<file path="src/rtl/arith_seq_mac.sv">
// Sequential arithmetic unit: registered add, iterative shift-add multiply, and
// saturating multiply-accumulate, all behind a start/busy/done handshake.
//
// state | meaning
// IDLE  | waiting for start; operands and mode latched when start is seen
// ADD   | one-cycle add, or accumulator clear for CLR
// MUL   | shift-add multiply, one multiplier bit per cycle (MUL and MAC)
// FIN   | reserved encoding, never entered; recovers to IDLE
module arith_seq_mac #(
  parameter int SIZE_ADDER = 8,
  parameter int SIZE_MULT  = 6,
  parameter int ACC_W      = 16
) (
  input  logic                     clk,
  input  logic                     rst,
  input  logic                     start,
  input  logic [1:0]               mode,
  input  logic [SIZE_ADDER-1:0]    A,
  input  logic [SIZE_ADDER-1:0]    B,
  input  logic [SIZE_MULT-1:0]     C,
  input  logic [SIZE_MULT-1:0]     D,
  output logic                     busy,
  output logic                     done,
  output logic [SIZE_ADDER:0]      Sum,
  output logic [2*SIZE_MULT-1:0]   Product,
  output logic [ACC_W-1:0]         Acc,
  output logic                     acc_ovf
);

  localparam int PW = 2 * SIZE_MULT;
  localparam int CW = $clog2(SIZE_MULT + 1);

  localparam logic [1:0] S_IDLE = 2'd0;
  localparam logic [1:0] S_ADD  = 2'd1;
  localparam logic [1:0] S_MUL  = 2'd2;
  localparam logic [1:0] S_FIN  = 2'd3;

  localparam logic [1:0] M_ADD = 2'b00;
  localparam logic [1:0] M_MUL = 2'b01;
  localparam logic [1:0] M_MAC = 2'b10;
  localparam logic [1:0] M_CLR = 2'b11;

  if (ACC_W < 2 * SIZE_MULT) begin : g_acc_w_check
    $error("arith_seq_mac: ACC_W must be >= 2*SIZE_MULT");
  end

  logic [1:0]            state;
  logic [1:0]            op_mode;
  logic [SIZE_ADDER-1:0] a_q;
  logic [SIZE_ADDER-1:0] b_q;
  logic [PW-1:0]         mcand;
  logic [SIZE_MULT-1:0]  mplier;
  logic [PW-1:0]         partial;
  logic [CW-1:0]         cnt;

  logic [PW-1:0]         partial_nxt;
  logic [ACC_W:0]        acc_sum;

  always_comb begin
    partial_nxt = partial + (mplier[0] ? mcand : '0);
    acc_sum     = {1'b0, Acc} + (ACC_W+1)'(partial_nxt);
  end

  always_ff @(posedge clk) begin
    if (rst) begin
      state   <= S_IDLE;
      op_mode <= M_ADD;
      a_q     <= '0;
      b_q     <= '0;
      mcand   <= '0;
      mplier  <= '0;
      partial <= '0;
      cnt     <= '0;
      busy    <= 1'b0;
      done    <= 1'b0;
      Sum     <= '0;
      Product <= '0;
      Acc     <= '0;
      acc_ovf <= 1'b0;
    end else begin
      done <= 1'b0;
      case (state)
        S_IDLE: begin
          if (start) begin
            op_mode <= mode;
            a_q     <= A;
            b_q     <= B;
            mcand   <= PW'(C);
            mplier  <= D;
            partial <= '0;
            // down-counter: terminal count 0 marks the last multiplier bit
            cnt     <= CW'(SIZE_MULT - 1);
            busy    <= 1'b1;
            state   <= (mode == M_ADD || mode == M_CLR) ? S_ADD : S_MUL;
          end
        end
        S_ADD: begin
          if (op_mode == M_CLR) begin
            Acc     <= '0;
            acc_ovf <= 1'b0;
          end else begin
            Sum <= {1'b0, a_q} + {1'b0, b_q};
          end
          done  <= 1'b1;
          busy  <= 1'b0;
          state <= S_IDLE;
        end
        S_MUL: begin
          partial <= partial_nxt;
          mcand   <= mcand << 1;
          mplier  <= mplier >> 1;
          if (cnt == '0) begin
            Product <= partial_nxt;
            if (op_mode == M_MAC) begin
              if (acc_sum[ACC_W]) begin
                Acc     <= '1;
                acc_ovf <= 1'b1;
              end else begin
                Acc <= acc_sum[ACC_W-1:0];
              end
            end
            done  <= 1'b1;
            busy  <= 1'b0;
            state <= S_IDLE;
          end else begin
            cnt <= cnt - 1'b1;
          end
        end
        S_FIN: begin
          busy  <= 1'b0;
          state <= S_IDLE;
        end
        default: begin
          busy  <= 1'b0;
          state <= S_IDLE;
        end
      endcase
    end
  end

endmodule

</file>
<file path="config.mk">
export PLATFORM = ihp-sg13g2
export DESIGN_NAME = arith_seq_mac
export DESIGN_NICKNAME = d
export VERILOG_FILES = /design/src/rtl/arith_seq_mac.sv
export SDC_FILE = /design/constraint.sdc
export NUM_CORES = 1
export LEC_CHECK = 0
export ABC_AREA = 1
export BUFFER_PORTS_ARGS = -buffer_cell sg13g2_buf_4
export CORE_MARGIN = 20
export CORE_UTILIZATION = 30
export DETAILED_ROUTE_END_ITERATION = 6
export SLEW_MARGIN = 25
export SYNTH_ARGS = -nofsm -noshare
export SYNTH_HDL_FRONTEND = slang
export SYNTH_SLANG_ARGS = --single-unit
</file>
<file path="constraint.sdc">
create_clock -name clk -period 5.7 [get_ports clk]
set_input_delay 0.57 -clock clk [delete_from_list [all_inputs] [get_ports clk]]
set_output_delay 0.57 -clock clk [all_outputs]
set_load 0.02 [all_outputs]
</file>
# Word level (Yosys, flattened, before mapping)
# Index checks and enable logic that the tools add are counted.
[word_totals]
ff_bits = 93
[op_classes]
addsub = 4
n_eq_ne = 12
muxes = 29
bitwise = 1
n_reduce_logical = 15
[op_table]
columns = ["op", "count"]
rows = [
  ["$mux 16", 4],
  ["$pmux 12 s2", 2],
  ["$mux 12", 3],
  ["$pmux 16 s2", 1],
  ["$add 16x12->17", 1],
  ["$add 12x12->12", 1],
  ["$ne 2x2->1 const B", 6],
  ["$pmux 6 s2", 1],
  ["$eq 2x2->1 const B", 5],
  ["$reduce_and 2->1", 5],
  ["$add 8x8->9", 1],
  ["$mux 1", 7],
  ["$mux 2", 3],
  ["$mux 3", 2],
  ["$mux 6", 1],
  ["$pmux 2 s3", 1],
  ["$pmux 3 s2", 1],
  ["$reduce_and 5->1", 1],
  ["$logic_not 2->1", 2],
  ["$pmux 1 s2", 2],
  ["$reduce_and 4->1", 1],
  ["$reduce_bool 2->1", 2],
  ["$logic_not 3->1", 1],
  ["$pmux 1 s3", 1],
  ["6 further kinds", 6],
]

# Longest topological paths before layout
# Gate-level depths: netlist (run 1).
[logic_depth]
ltp_word = 7
depth_mapped = 31
mapped_depth_nobuf = 28

# Worst setup path after synthesis (run 1)
# Ideal clock, no wire load.
[synth_timing]
kind = "register to register"
startpoint = "register mplier[0]"
endpoint = "register Acc[13]"
setup_time_ps = 128
arrival_ps = 2172
required_time_ps = 5572
path_slack_ps = 3400
path_stages_with_launch = 31
path_buffers = 4
cell_sequence = "dfrbpq_1 buf_8 nand3_1 buf_4 o21ai_1 nand2_2 nand2_2 nand2_2 nand2_2 nand2_2 nand2_2 nand2_2 nand2_2 nand2_2 nand3_1 nand3_1 nand2_2 nand2_1 nand2_1 nand2_2 xnor2_1 nand3_1 nand2_2 nand3_1 nor2b_2 nand3_1 buf_4 buf_16 nand2_2 nand2_2 a21oi_2"
[synth_via]
elab_chain_len = 7
[synth_lines]
columns = ["element", "line", "source"]
rows = [
  ["start, declared", "52", "logic [SIZE_MULT-1:0] mplier;"],
  ["start signal, assigned", "111", "mplier <= mplier >> 1;"],
  ["$mux 12", "60", "partial_nxt = partial + (mplier[0] ? mcand : '0);"],
  ["$add 12x12->12", "60", ""],
  ["$add 16x12->17", "61", "acc_sum = {1'b0, Acc} + (ACC_W+1)'(partial_nxt);"],
  ["$mux 16", "115", "if (acc_sum[ACC_W]) begin"],
  ["$mux 16", "114", "if (op_mode == M_MAC) begin"],
  ["$mux 16", "112", "if (cnt == '0) begin"],
  ["$pmux 16 s2", "82", "case (state)"],
  ["end signal, assigned", "119", "Acc <= acc_sum[ACC_W-1:0];"],
  ["end, declared", "26", "output logic [ACC_W-1:0] Acc,"],
]
# No other way between the ends. The select of a mux whose other input is x is not followed.
# A chain may end at the register's enable or synchronous reset.

# Worst setup path after layout (run 1)
[layout_timing]
startpoint = "register mplier[0]"
endpoint = "register Acc[1]"
# The elaborated chain is that of the path after synthesis.

==> results of run 1 <==
==> layer usage <==
metal,routed length (um),up-vias,share of wire
Metal5,0,-,0
Metal4,109,0,0.0062
Metal3,8318,25,0.47
Metal2,9180,1848,0.52
Metal1,-,2467,-
==> cell families (layout without fill, tap and decap cells) <==
kind of cell / count (synthesis) / count (layout)
simple gates: 233 / 233
other cells: 1 / 93
xor+xnor: 41 / 41
buf+inv: 104 / 202
compound gates: 178 / 178
flops: 93 / 93
==> critical path, stage by stage (launching register included) <==
cell and delay, ns:
sg13g2_dfrbpq_1 0.23, sg13g2_buf_1 0.14, sg13g2_nand3_1 0.22, sg13g2_inv_1 0.09, sg13g2_a21oi_1 0.08, sg13g2_xnor2_1 0.17, sg13g2_nor2_1 0.08, sg13g2_o21ai_1 0.15
sg13g2_nand2_1 0.08, sg13g2_nand2_1 0.06, sg13g2_nand2_1 0.07, sg13g2_nand2_2 0.05, sg13g2_nand2_1 0.05, sg13g2_nand2_1 0.06, sg13g2_nand2_1 0.07, sg13g2_nand3_1 0.06
sg13g2_nand3_1 0.10, sg13g2_nand3_1 0.07, sg13g2_nand3_1 0.10, sg13g2_nand2_2 0.05, sg13g2_nand3_1 0.15, sg13g2_nor2b_2 0.09, sg13g2_nand3_1 0.32, sg13g2_buf_1 0.25
sg13g2_nand2_1 0.07, sg13g2_nand2_1 0.05, sg13g2_a21oi_1 0.08
==> power by group <==
group / switching (mW) / total (mW) / internal, mW
combinational: 0.0794 / 0.132 / 0.0523
clock: 0.199 / 0.621 / 0.422
sequential: 0.0145 / 0.941 / 0.926
total: 0.293 / 1.69 / 1.40
==> Yosys cell counts <==
library cell     count  area [sq um]
sg13g2_a21o_1        1         12.70
sg13g2_nand3_1      31         281.2
sg13g2_nor3_1        3         27.22
sg13g2_a21oi_1      99         898.1
sg13g2_a22oi_1       9         97.64
sg13g2_buf_16        1         45.36
sg13g2_nand3b_1      4         50.80
sg13g2_nand2_2      35         381.0
sg13g2_nor2b_2       1         12.70
sg13g2_nor2_1       28         203.2
sg13g2_nand2b_1      8         72.58
sg13g2_tiehi         1         7.258
sg13g2_dfrbpq_1     93          4556
sg13g2_a21oi_2      10         145.2
sg13g2_nor2b_1      12         108.9
sg13g2_inv_1        69         375.6
sg13g2_o21ai_1      59         535.2
sg13g2_buf_1        29         210.5
sg13g2_xnor2_1      27         391.9
sg13g2_nand2_1     110         798.3
sg13g2_xor2_1       14         203.2
sg13g2_buf_8         2         47.17
sg13g2_buf_2         1         9.072
sg13g2_nand2b_2      1         14.52
sg13g2_buf_4         2         29.03
==> how the worst max path moves through the flow <==
stage                          from       to  slack (ns)  depth (start not counted)
after floorplan           mplier[0]  Acc[13]        3.40                         30
after global placement    mplier[0]   Acc[1]        2.71                         26
after detailed placement  mplier[0]   Acc[1]        2.57                         26
after CTS                 mplier[0]   Acc[1]        2.54                         26
after global routing      mplier[0]   Acc[2]        2.13                         26
final                     mplier[0]   Acc[1]        2.56                         26
==> final cells by class <==
| class | instances | area [sq um] |
|---|---|---|
| clock inverter | 3 | 16.33 |
| tie | 93 | 675.0 |
| sequential | 93 | 4556 |
| multi-input combinational | 452 | 4235 |
| fill | 2001 | 18930 |
| timing repair buffer | 113 | 1343 |
| clock buffer | 17 | 749.3 |
| inverter | 69 | 375.6 |
==> registers in the layout (all words and copies together) (netlist names), 2 cells and up <==
name     count
state        2
cnt          3
a_q          8
Product     12
b_q          8
partial     12
mplier       6
Acc         16
op_mode      2
mcand       12
Sum          9
==> through the flow <==
step / cells / area (sq um)
3_3_place_gp: 820 / 11180
6_report: 840 / 11950
4_1_cts: 840 / 11950
2_1_floorplan: 742 / 10180
3_5_place_dp: 820 / 11180
5_1_grt: 840 / 11950
==> impl.org, run 1 <==
** Status
- Outcome :: finished with violations
- The final reports fail on max-fanout violations.

** Global routing
- In the global route stage, Metal3 resource usage came out at 0.08927.
- The number of antenna violations at the first check in global routing came to 0.
- For this run, global-route usage on Metal4 was measured as 0.0001846.
- Total congestion overflow after global routing :: 0
- Number of global-route vias before repair :: 4528
- Maximum number of pins on one net before global-route repair :: 17
- For this run, the total global-route usage over all layers was measured as 0.05135.
- After global routing, the most crowded layer is Metal2.
- Metal2 capacity usage during global routing :: 0.1189
- Wire length of the first global-routing pass :: 28120 um

** Cells and area
- Commonest cells after routing, fill and taps aside :: 110 x sg13g2_nand2_1, 99 x sg13g2_a21oi_1, 93 x sg13g2_dfrbpq_1, 93 x sg13g2_tiehi
- From synthesis to final layout, the design area changed by 25.59%.
- Layout cell share with drive strength beyond 1 :: 0.1619
- For this run, the post-layout net count is 872.
- Inserted Diodes :: 0
- Measured on the finished design, the core utilization comes to 0.3870.
- Commonest non-fill, non-tap cell in the layout :: sg13g2_nand2_1

** Clock tree
- Insertion delay to the later sink of the worst-skew pair :: 0.30 ns
- Buffers inserted during clock tree synthesis total 17.
- Deepest clock path buffer count :: 2
- Root Driver :: sg13g2_buf_8
- TritonCTS clock tree :: built
- The H-tree was split into 4 levels.
- CTS clock-pin slew for the worst setup and hold paths :: 0.03 ns
- Buffers inserted to repair hold after CTS numbered 0.
- Post CTS Setup Buffer Count :: 0
- Cts repair resizes :: 0
- Count of clock tree sinks :: 93

** Flow run
- Across the run, the number of max-cap violations was 0.

** Floorplan
- Boundary pin count :: 73
- Die X :: 218.1 um
- The floorplan has 46 rows.
- Starting density of the core :: 0.3081
- The floorplan step defined a die boundary enclosing 0.04756 sq mm.
- Across the placement rows, the number of tap cells is 0.
- Placeable core region :: 0.03088 sq mm
- The die is 218.1 um tall.

** Hold path
- Hold Path Depth :: 2
- The path class of the tightest hold or removal check is reg -> reg.
- Hold EP :: cnt[1]
- Start point of the worst min-delay path :: cnt[1]

** STA
- Hold timing on the final database bottoms out at a slack of 0.2980 ns.
- Highest achievable clock rate :: 318.2 MHz
- Slew at the pin closest to its max-slew limit :: 0.6183 ns
- Sum of negative setup slack :: 0 ns
- Dividing the final minimum period by the clock period gives 0.5513.
- The number of hold violations in the final report is 0.
- Min setup slack post-route :: 2.557 ns
- Worst Clk Skew :: 0.005315 ns
- Worst relative slew slack :: 0.7534
- RSZ-0062 raised after global routing :: no
- Setup violations remaining at the end of the flow were counted as 0.
- Period minus WS final :: 3.143 ns
- Max-fanout violation count :: 1
- The number of pins with negative max-slew slack in the final report is 0.

** Synthesis
- Combined area of all synthesized cells :: 0.009515 sq mm
- Measured against the total synthesized area, the mux share comes to 0.
- The share of the Yosys chip area taken by registers is 0.4789.
- Synth cell types :: 25
- Cell count after synthesis :: 650
- The share of the synthesized area in compound gates (AO/OA/AOI/OAI) is 0.1775.
- By area, the combinational part of the netlist is dominated by simple AND/OR/NAND/NOR gates.
- Post-synthesis share of cell area spent on xor and xnor gates :: 0.06255
- The synthesized design contains 93 register bits.
- Syn Area/Cell :: 14.64 sq um
- Yosys warns :: 1
- Basic-gate share of the synthesized area counting and, or, nand and nor cells :: 0.2050

** Route
- Detailed-route wire length :: 17610 um
- Drt pass-1 iters :: 4
- Wirelength per Cell :: 20.96 um
- After detailed routing, the number of remaining DRC violations is 0.
- Detailed routing inserted a total of 4340 vias.
- Violation count after the first detailed-route iteration :: 140
- Antenna violation net count after detailed routing :: 0
- Post-detailed-route via-to-cell ratio :: 5.167

** Setup path
- Length in cells of the worst reg-to-reg path :: 26
- For the worst setup path, the data required time is 5.87 ns.
- The worst setup path is launched from a register.
- At the worst endpoint, the arrival time is 3.31 ns.
- End of the worst register-to-register path :: Acc[1]
- In this run the critical register-to-register path is launched from mplier[0].
- Register-to-register setup slack :: 2.56 ns
- Critical Path Fanout Max :: 8
- STA classifies the critical path endpoint as a register.
- CP Class :: reg -> reg

** Place
- Routability-driven placement finished with a final weighted congestion of 0.5144.
- HPWL after detailed placement :: 14460 um
- Post-placement setup slack :: 2.566 ns
- In this run the tool buffered the top-level ports with 72 buffer cells.

** Power and ir drop
- In this run the static leakage power is 1241 nW.
- Dividing total power by cell area gives a power density of 141.8 mW/mm^2.
- Total chip power :: 1.694 mW
- Maximum VDD drop :: 0.003981 V
(Power assumes the default switching activity.)
==> inputs of run 2 (changes only) <==
- clock period: 5.7 -> 2.6 ns (I/O delays scaled with it)
==> run 2 against run 1 <==
  * The run still ends with max-fanout violations unresolved
  * Sequential share of layout area shrank 1.2 points
  * Sequential power up 120%
  * Clock power grew 120%
  * Sequential cell count stayed put
  * Register-to-register slack got worse by 2.4 ns
  * Combinational power up 130%
  * Wire length increased by 2.9%
  * Die area did not move
  * Largest cell class unchanged
  * Clock-buffer cell count did not move
==> impl.org, run 2 (same netlist as run 1, synthesis figures left out) <==
** Floorplan
- The flow inserted 0 tap cells.
- Boundary pin count :: 73
- In this run the core area contains 46 standard-cell rows.
- Die height :: 218.1 um
- DIE AREA :: 0.04756 sq mm
- Die X :: 218.1 um
- Placeable core region :: 0.03088 sq mm
- Starting density of the core :: 0.3081

** Power and ir drop
- Maximum VDD drop :: 0.006867 V
- For this design the static power due to leakage is 1225 nW.
- Power density of the placed cells :: 301.8 mW/mm^2

** Global routing
- Number of antenna violations at the first check in global routing :: 0
- After global routing, the most crowded layer is Metal2.
- Global-route Metal3 utilization :: 0.08927
- GRT Resource Usage Total :: 0.05210
- Metal4 GRT Util :: 0
- Entering global routing, the biggest net connects 17 pins.
- Metal2 capacity usage during global routing :: 0.1225
- Number of global-route vias before repair :: 4573
- Wire length of the first global-routing pass :: 28520 um
- Summed over all layers, the global routing overflow is 0.

** Route
- Antenna violation net count after detailed routing :: 0
- In the routed layout, each cell is associated on average with a via count of 5.156.
- After detailed routing, the number of remaining DRC violations is 0.
- After the first detailed-routing iteration, the DRC count stood at 144.
- The pre-antenna-repair detailed-routing pass consisted of 4 iterations.
- The routed design has 18110 um of wire.
- After detailed routing, the average wire length per cell comes to 20.87 um.
- The detailed router placed 4475 vias in this run.

** STA
- Min setup slack post-route :: 0.1100 ns
- Of the available clock period, the critical path in the final layout requires 0.9577.
- For the final database, setup skew stands at 0.01116 ns.
- The number of pins with negative max-slew slack in the final report came to 0.
- The number of hold violations in the final report is 0.
- For the pin with the worst max-slew slack, the measured transition is 0.2767 ns.
- Max-fanout violation count :: 1
- Headroom to the max-slew limit came out at 0.8897.
- Sum of negative setup slack :: 0 ns
- Based on the critical path, the design can be clocked at up to 401.6 MHz.
- Period minus WS final :: 2.490 ns
- Setup repair after global routing could not meet its margin everywhere.
- Setup violations remaining at the end of the flow were counted as 0.

** Status
- Failing checks :: max-fanout violations
- The run finished, with violations left.

** Cells and area
- Synth-to-layout area growth :: 29.81%
- Largest register by flop count :: Acc
- Net total in the final layout :: 900
- In the final layout, the share of cells above drive strength 1 is 0.2016.
- In the layout the commonest cells are 94 x sg13g2_a21oi_1, 94 x sg13g2_nand2_1, 93 x sg13g2_tiehi.
- The register with the most flip-flops in the layout has 16 of them.
- Inserted Diodes :: 0

** Setup path
- The critical path is of the reg -> reg type.
- Data on the critical path is required at its endpoint by 2.76 ns.
- Stage delay of the slowest cell on the critical path :: 0.20 ns
- For the worst setup path, the data arrival time is 2.65 ns.
- Buffers plus inverters on the worst setup path :: 2
- In this run the worst path has a maximum fanout of 7.
- Library cell appearing most often on the critical path :: sg13g2_nand2_2
- STA classifies the critical path endpoint as a register.
- The worst register-to-register path begins at mplier[0].
- First element of the critical path :: mplier[0]
- Dominant delay contributor by cell family on the critical path :: simple AND/OR/NAND/NOR gates
- For this design, the slowest cell found on the critical path is sg13g2_dfrbpq_2.
- CP startpoint kind :: register

** Clock tree
- TritonCTS built the clock tree.
- Deepest clock path buffer count :: 2
- TritonCTS buffer count :: 17
- Count of clock tree sinks :: 93
- Insertion delay to the later sink of the worst-skew pair :: 0.30 ns
- CTS clock-pin slew for the worst setup and hold paths :: 0.03 ns
- The cell sitting at the root of the clock tree is a sg13g2_buf_8.
- CTS built an H-tree with a depth of 4.

** Hold path
- Start point of the worst min-delay path :: rst
- Classification of the worst-slack hold path :: in -> reg

** Place
- HPWL after detailed placement :: 14580 um
- Buffers placed on the I/O ports in this run total 72.
- Post-placement setup slack :: 0.005727 ns
- Routability-driven placement finished with a final weighted congestion of 0.5153.

** Flow run
- Max-cap violations in this run came to 0.
run 2: stage by stage:
stage                     cell area, sq um  power (mW)  cells    util  hold slack [ns]
final                                12350       3.727    868  0.3999           0.1370
after floorplan                      10180       2.262    742       -           0.2770
after CTS                            12050       3.753    853  0.3901           0.1242
after global placement               11270       2.371    831  0.3649           0.2949
after global routing                 12350       3.855    868  0.3999           0.1342
after detailed placement             11270       2.374    831  0.3649           0.3002
run 2: final timing paths:
| check | end | slack [ns] | depth (start not counted) |
|---|---|---|---|
| setup / recovery | Acc[3] | 0.11 | 28 |
| hold / removal | mplier[5] | 0.14 | 2 |
| setup reg to reg | Acc[3] | 0.11 | 28 |
| hold reg to reg | cnt[1] | 0.30 | 2 |
run 2: power breakdown:
group | internal, mW | switching [mW] | total [mW]
registers | 2.03 | 0.0314 | 2.06
clock network | 0.924 | 0.439 | 1.36
logic | 0.120 | 0.180 | 0.300
run 2: layer usage:
layer | share of wire | vias up | wire [um]
Metal4 | 0.014 | 0 | 256
Metal1 | - | 2522 | -
Metal5 | 0 | - | 0
Metal3 | 0.46 | 44 | 8390
Metal2 | 0.52 | 1909 | 9467
run 2: layout make-up:
cell class	instances	area, sq um
clock inverter	3	16.33
tie	93	675.0
sequential	93	4565
inverter	69	379.2
fill	1968	18530
multi-input combinational	452	4335
clock buffer	17	749.3
timing repair buffer	141	1631
run 2: timing repair:
item                       4_1_cts  5_1_grt
setup buffers                    2       15
gates resized for setup          0       41
setup endpoints to repair        1       17
hold buffers                     0        0
pin swaps                        1       18
==> inputs of run 3 (changes only) <==
- CORE_UTILIZATION: 30 -> 53
- PLACE_DENSITY: not set -> 0.79
==> run 3 against run 2 <==
  * The flow still finishes with violations (max-fanout violations)
  * Setup slack worse by 0.11 ns
  * Clock-buffer cell count stayed put
  * Largest power group unchanged
  * Final cell count is 0.81% lower
  * Global-route usage is 2.8 points higher
==> impl.org, run 3 (same netlist as run 1, synthesis figures left out) <==
** STA
- Static timing analysis puts the maximum clock frequency at 385.2 MHz.
- Worst Clk Skew :: 0.005757 ns
- After layout, the worst setup slack is 0.003829 ns.
- Worst hold slack :: 0.08652 ns
- Summed over all failing endpoints, the final setup total negative slack is 0 ns.
- Slew Limit Fails :: 0
- Final setup viols :: 0
- Worst relative slew slack :: 0.8490
- Tcrit/Tclk final :: 0.9985
- Slew at the pin closest to its max-slew limit :: 0.3787 ns
- Setup repair after global routing could not meet its margin everywhere.
- Final hold vios :: 0
- The max-fanout violation count was 1.
- Period minus WS final :: 2.596 ns

** Setup path
- Endpoint kind of the worst setup timing path :: register
- CP Class :: reg -> reg
- Library cell appearing most often on the critical path :: sg13g2_nand2_2
- Together, buffers and inverters on the worst path number 2.
- The slowest stage of the critical path belongs to the cell sg13g2_dfrbpq_2.
- Arrival time at the worst endpoint :: 2.80 ns
- STA puts the critical path data required time at 2.81 ns.
- The worst setup path is launched from a register.
- Of all nets on the critical path, the largest fanout is 6.
- Dominant delay contributor by cell family on the critical path :: simple AND/OR/NAND/NOR gates
- Stage delay of the slowest cell on the critical path :: 0.22 ns
- The worst register-to-register path has a setup slack of 0.004 ns.

** Place
- HPWL after detailed placement :: 14230 um
- Including well taps, the total number of placed cells is 828.
- Buffers placed on the I/O ports in this run total 72.
- At the end of routability-driven placement, the weighted congestion stood at 0.5335.
- Before CTS, the worst setup slack after placement is -0.03661 ns.
- Summing all placed instances gives a cell area of 0.01124 sq mm.

** Route
- Violation count after the first detailed-route iteration :: 252
- Via total after detailed routing :: 4691
- Wirelength per Cell :: 21.05 um
- In the routed layout, each cell is associated on average with a via count of 5.448.
- The first TritonRoute pass finished after 5 iterations.
- The detail route stage leaves a number of antenna-violating nets equal to 0.
- After detailed routing, the number of remaining DRC violations is 0.
- The final layout contains routed wiring with a total length of 18120 um.

** Global routing
- The via count of the first global-routing pass is 4579.
- Maximum number of pins on one net before global-route repair :: 17
- Total congestion overflow after global routing :: 0
- Wire length of the first global-routing pass :: 28330 um
- For this run, the total global-route usage over all layers was measured as 0.08006.
- The number of antenna violations at the first check in global routing came to 0.

** Power and ir drop
- The share of total power dissipated in sequential elements is 0.647.
- Relative contribution of the clock network to total power :: 0.260
- The internal power of the cells totals 2.614 mW.
- Proportion of power drawn by combinational gates :: 0.093
- Static leakage power :: 402.6 nW
- In this run the power density over the cells is 269.0 mW/mm^2.
- Summed over all nets, the switching power comes to 0.5706 mW.
- Total chip power :: 3.185 mW
- The worst-case IR drop observed on VDD is 0.003635 V.
- Of the total power, the share spent switching nets is 0.1791.

** Cells and area
- At the end of the flow the core is filled with cells to 0.6904.
- At the end of the flow, the number of nets in the layout was 893.
- The top cell types in the final layout, fill and taps aside, are 101 x sg13g2_nand2_1, 97 x sg13g2_a21oi_1, 93 x sg13g2_tiehi.
- Total of fill cells in the finished design :: 850
- Commonest non-fill, non-tap cell in the layout :: sg13g2_nand2_1
- In the final layout, the share of cells above drive strength 1 is 0.1847.
- Largest register FFs :: 16
- The number of antenna diodes in the final layout is 0.
- Summing all non-filler instances in the final layout gives an area of 0.01184 sq mm.
- For this run, the number of standard cells in the final layout without fillers is 861.
- From synthesis to final layout, the design area changed by 24.45%.
- Acc holds more flip-flops than any other register.

** Floorplan
- Tap insertion was completed with 0 tapcells.
- Boundary pin count :: 73
- The die is 174.0 um wide.
- From bottom edge to top edge, the die measures 174.0 um.
- Number of placement rows :: 34
- The die covers 0.03027 sq mm.
- Placeable core region :: 0.01715 sq mm
- Starting density of the core :: 0.5548

** Hold path
- The worst hold path belongs to the class in -> reg.

** Status
- The checks that failed: max-fanout violations.
- The run finished, with violations left.

** Clock tree
- The clock tree synthesis step divided the H-tree into 4 levels.
- CTS clock-pin slew for the worst setup and hold paths :: 0.04 ns
- Counting every sink on the clock net gives 93.
- Deepest clock path buffer count :: 2
- Clock latency on the worst-skew pair, taken at its later pin, is 0.34 ns.
- The tree is rooted in a sg13g2_buf_4.
- TritonCTS built the clock tree.
- TritonCTS buffer count :: 17

** Flow run
- Max-cap violations in this run came to 0.
run 3: worst paths after layout:
kind,from,cells after the start,to
hold reg to reg,Product[0],2,Product[0]
setup / recovery,mplier[0],27,Acc[2]
setup reg to reg,mplier[0],27,Acc[2]
hold / removal,rst,2,state[1]
run 3: per-layer routing:
| layer | global-route usage | wire length [um] | vias to the layer above |
|---|---|---|---|
| Metal1 | - | - | 2513 |
| Metal2 | 0.2043 | 9589 | 2065 |
| Metal3 | 0.1250 | 7948 | 111 |
| Metal4 | 0 | 568 | 2 |
| Metal5 | 0 | 17 | - |
run 3: cell type report:
cell class                      instances  area (sq um)  share of cell area
Sequential cell                        93          4560              0.3851
Timing Repair Buffer                  134          1531              0.1293
Tie cell                               93         675.0             0.05700
Multi-Input combinational cell        452          4289              0.3622
Clock inverter                          3         16.33            0.001379
Inverter                               69         377.4             0.03187
Clock buffer                           17         391.9             0.03310
run 3: power by group through the flow:
stage / Sequential (mW) / Clock [mW] / Combinational [mW]
finish: 2.06 / 0.827 / 0.297
global route: 2.07 / 0.905 / 0.331
CTS: 2.06 / 0.846 / 0.290
detailed placement: 2.08 / 0 / 0.287
global placement: 2.08 / 0 / 0.279
floorplan: 2.08 / 0 / 0.179
run 3: repair_timing:
action,in CTS,in global routing
pin swaps,2,13
setup buffers,1,12
setup endpoints to repair,14,17
gates resized for setup,2,20
hold buffers,0,0
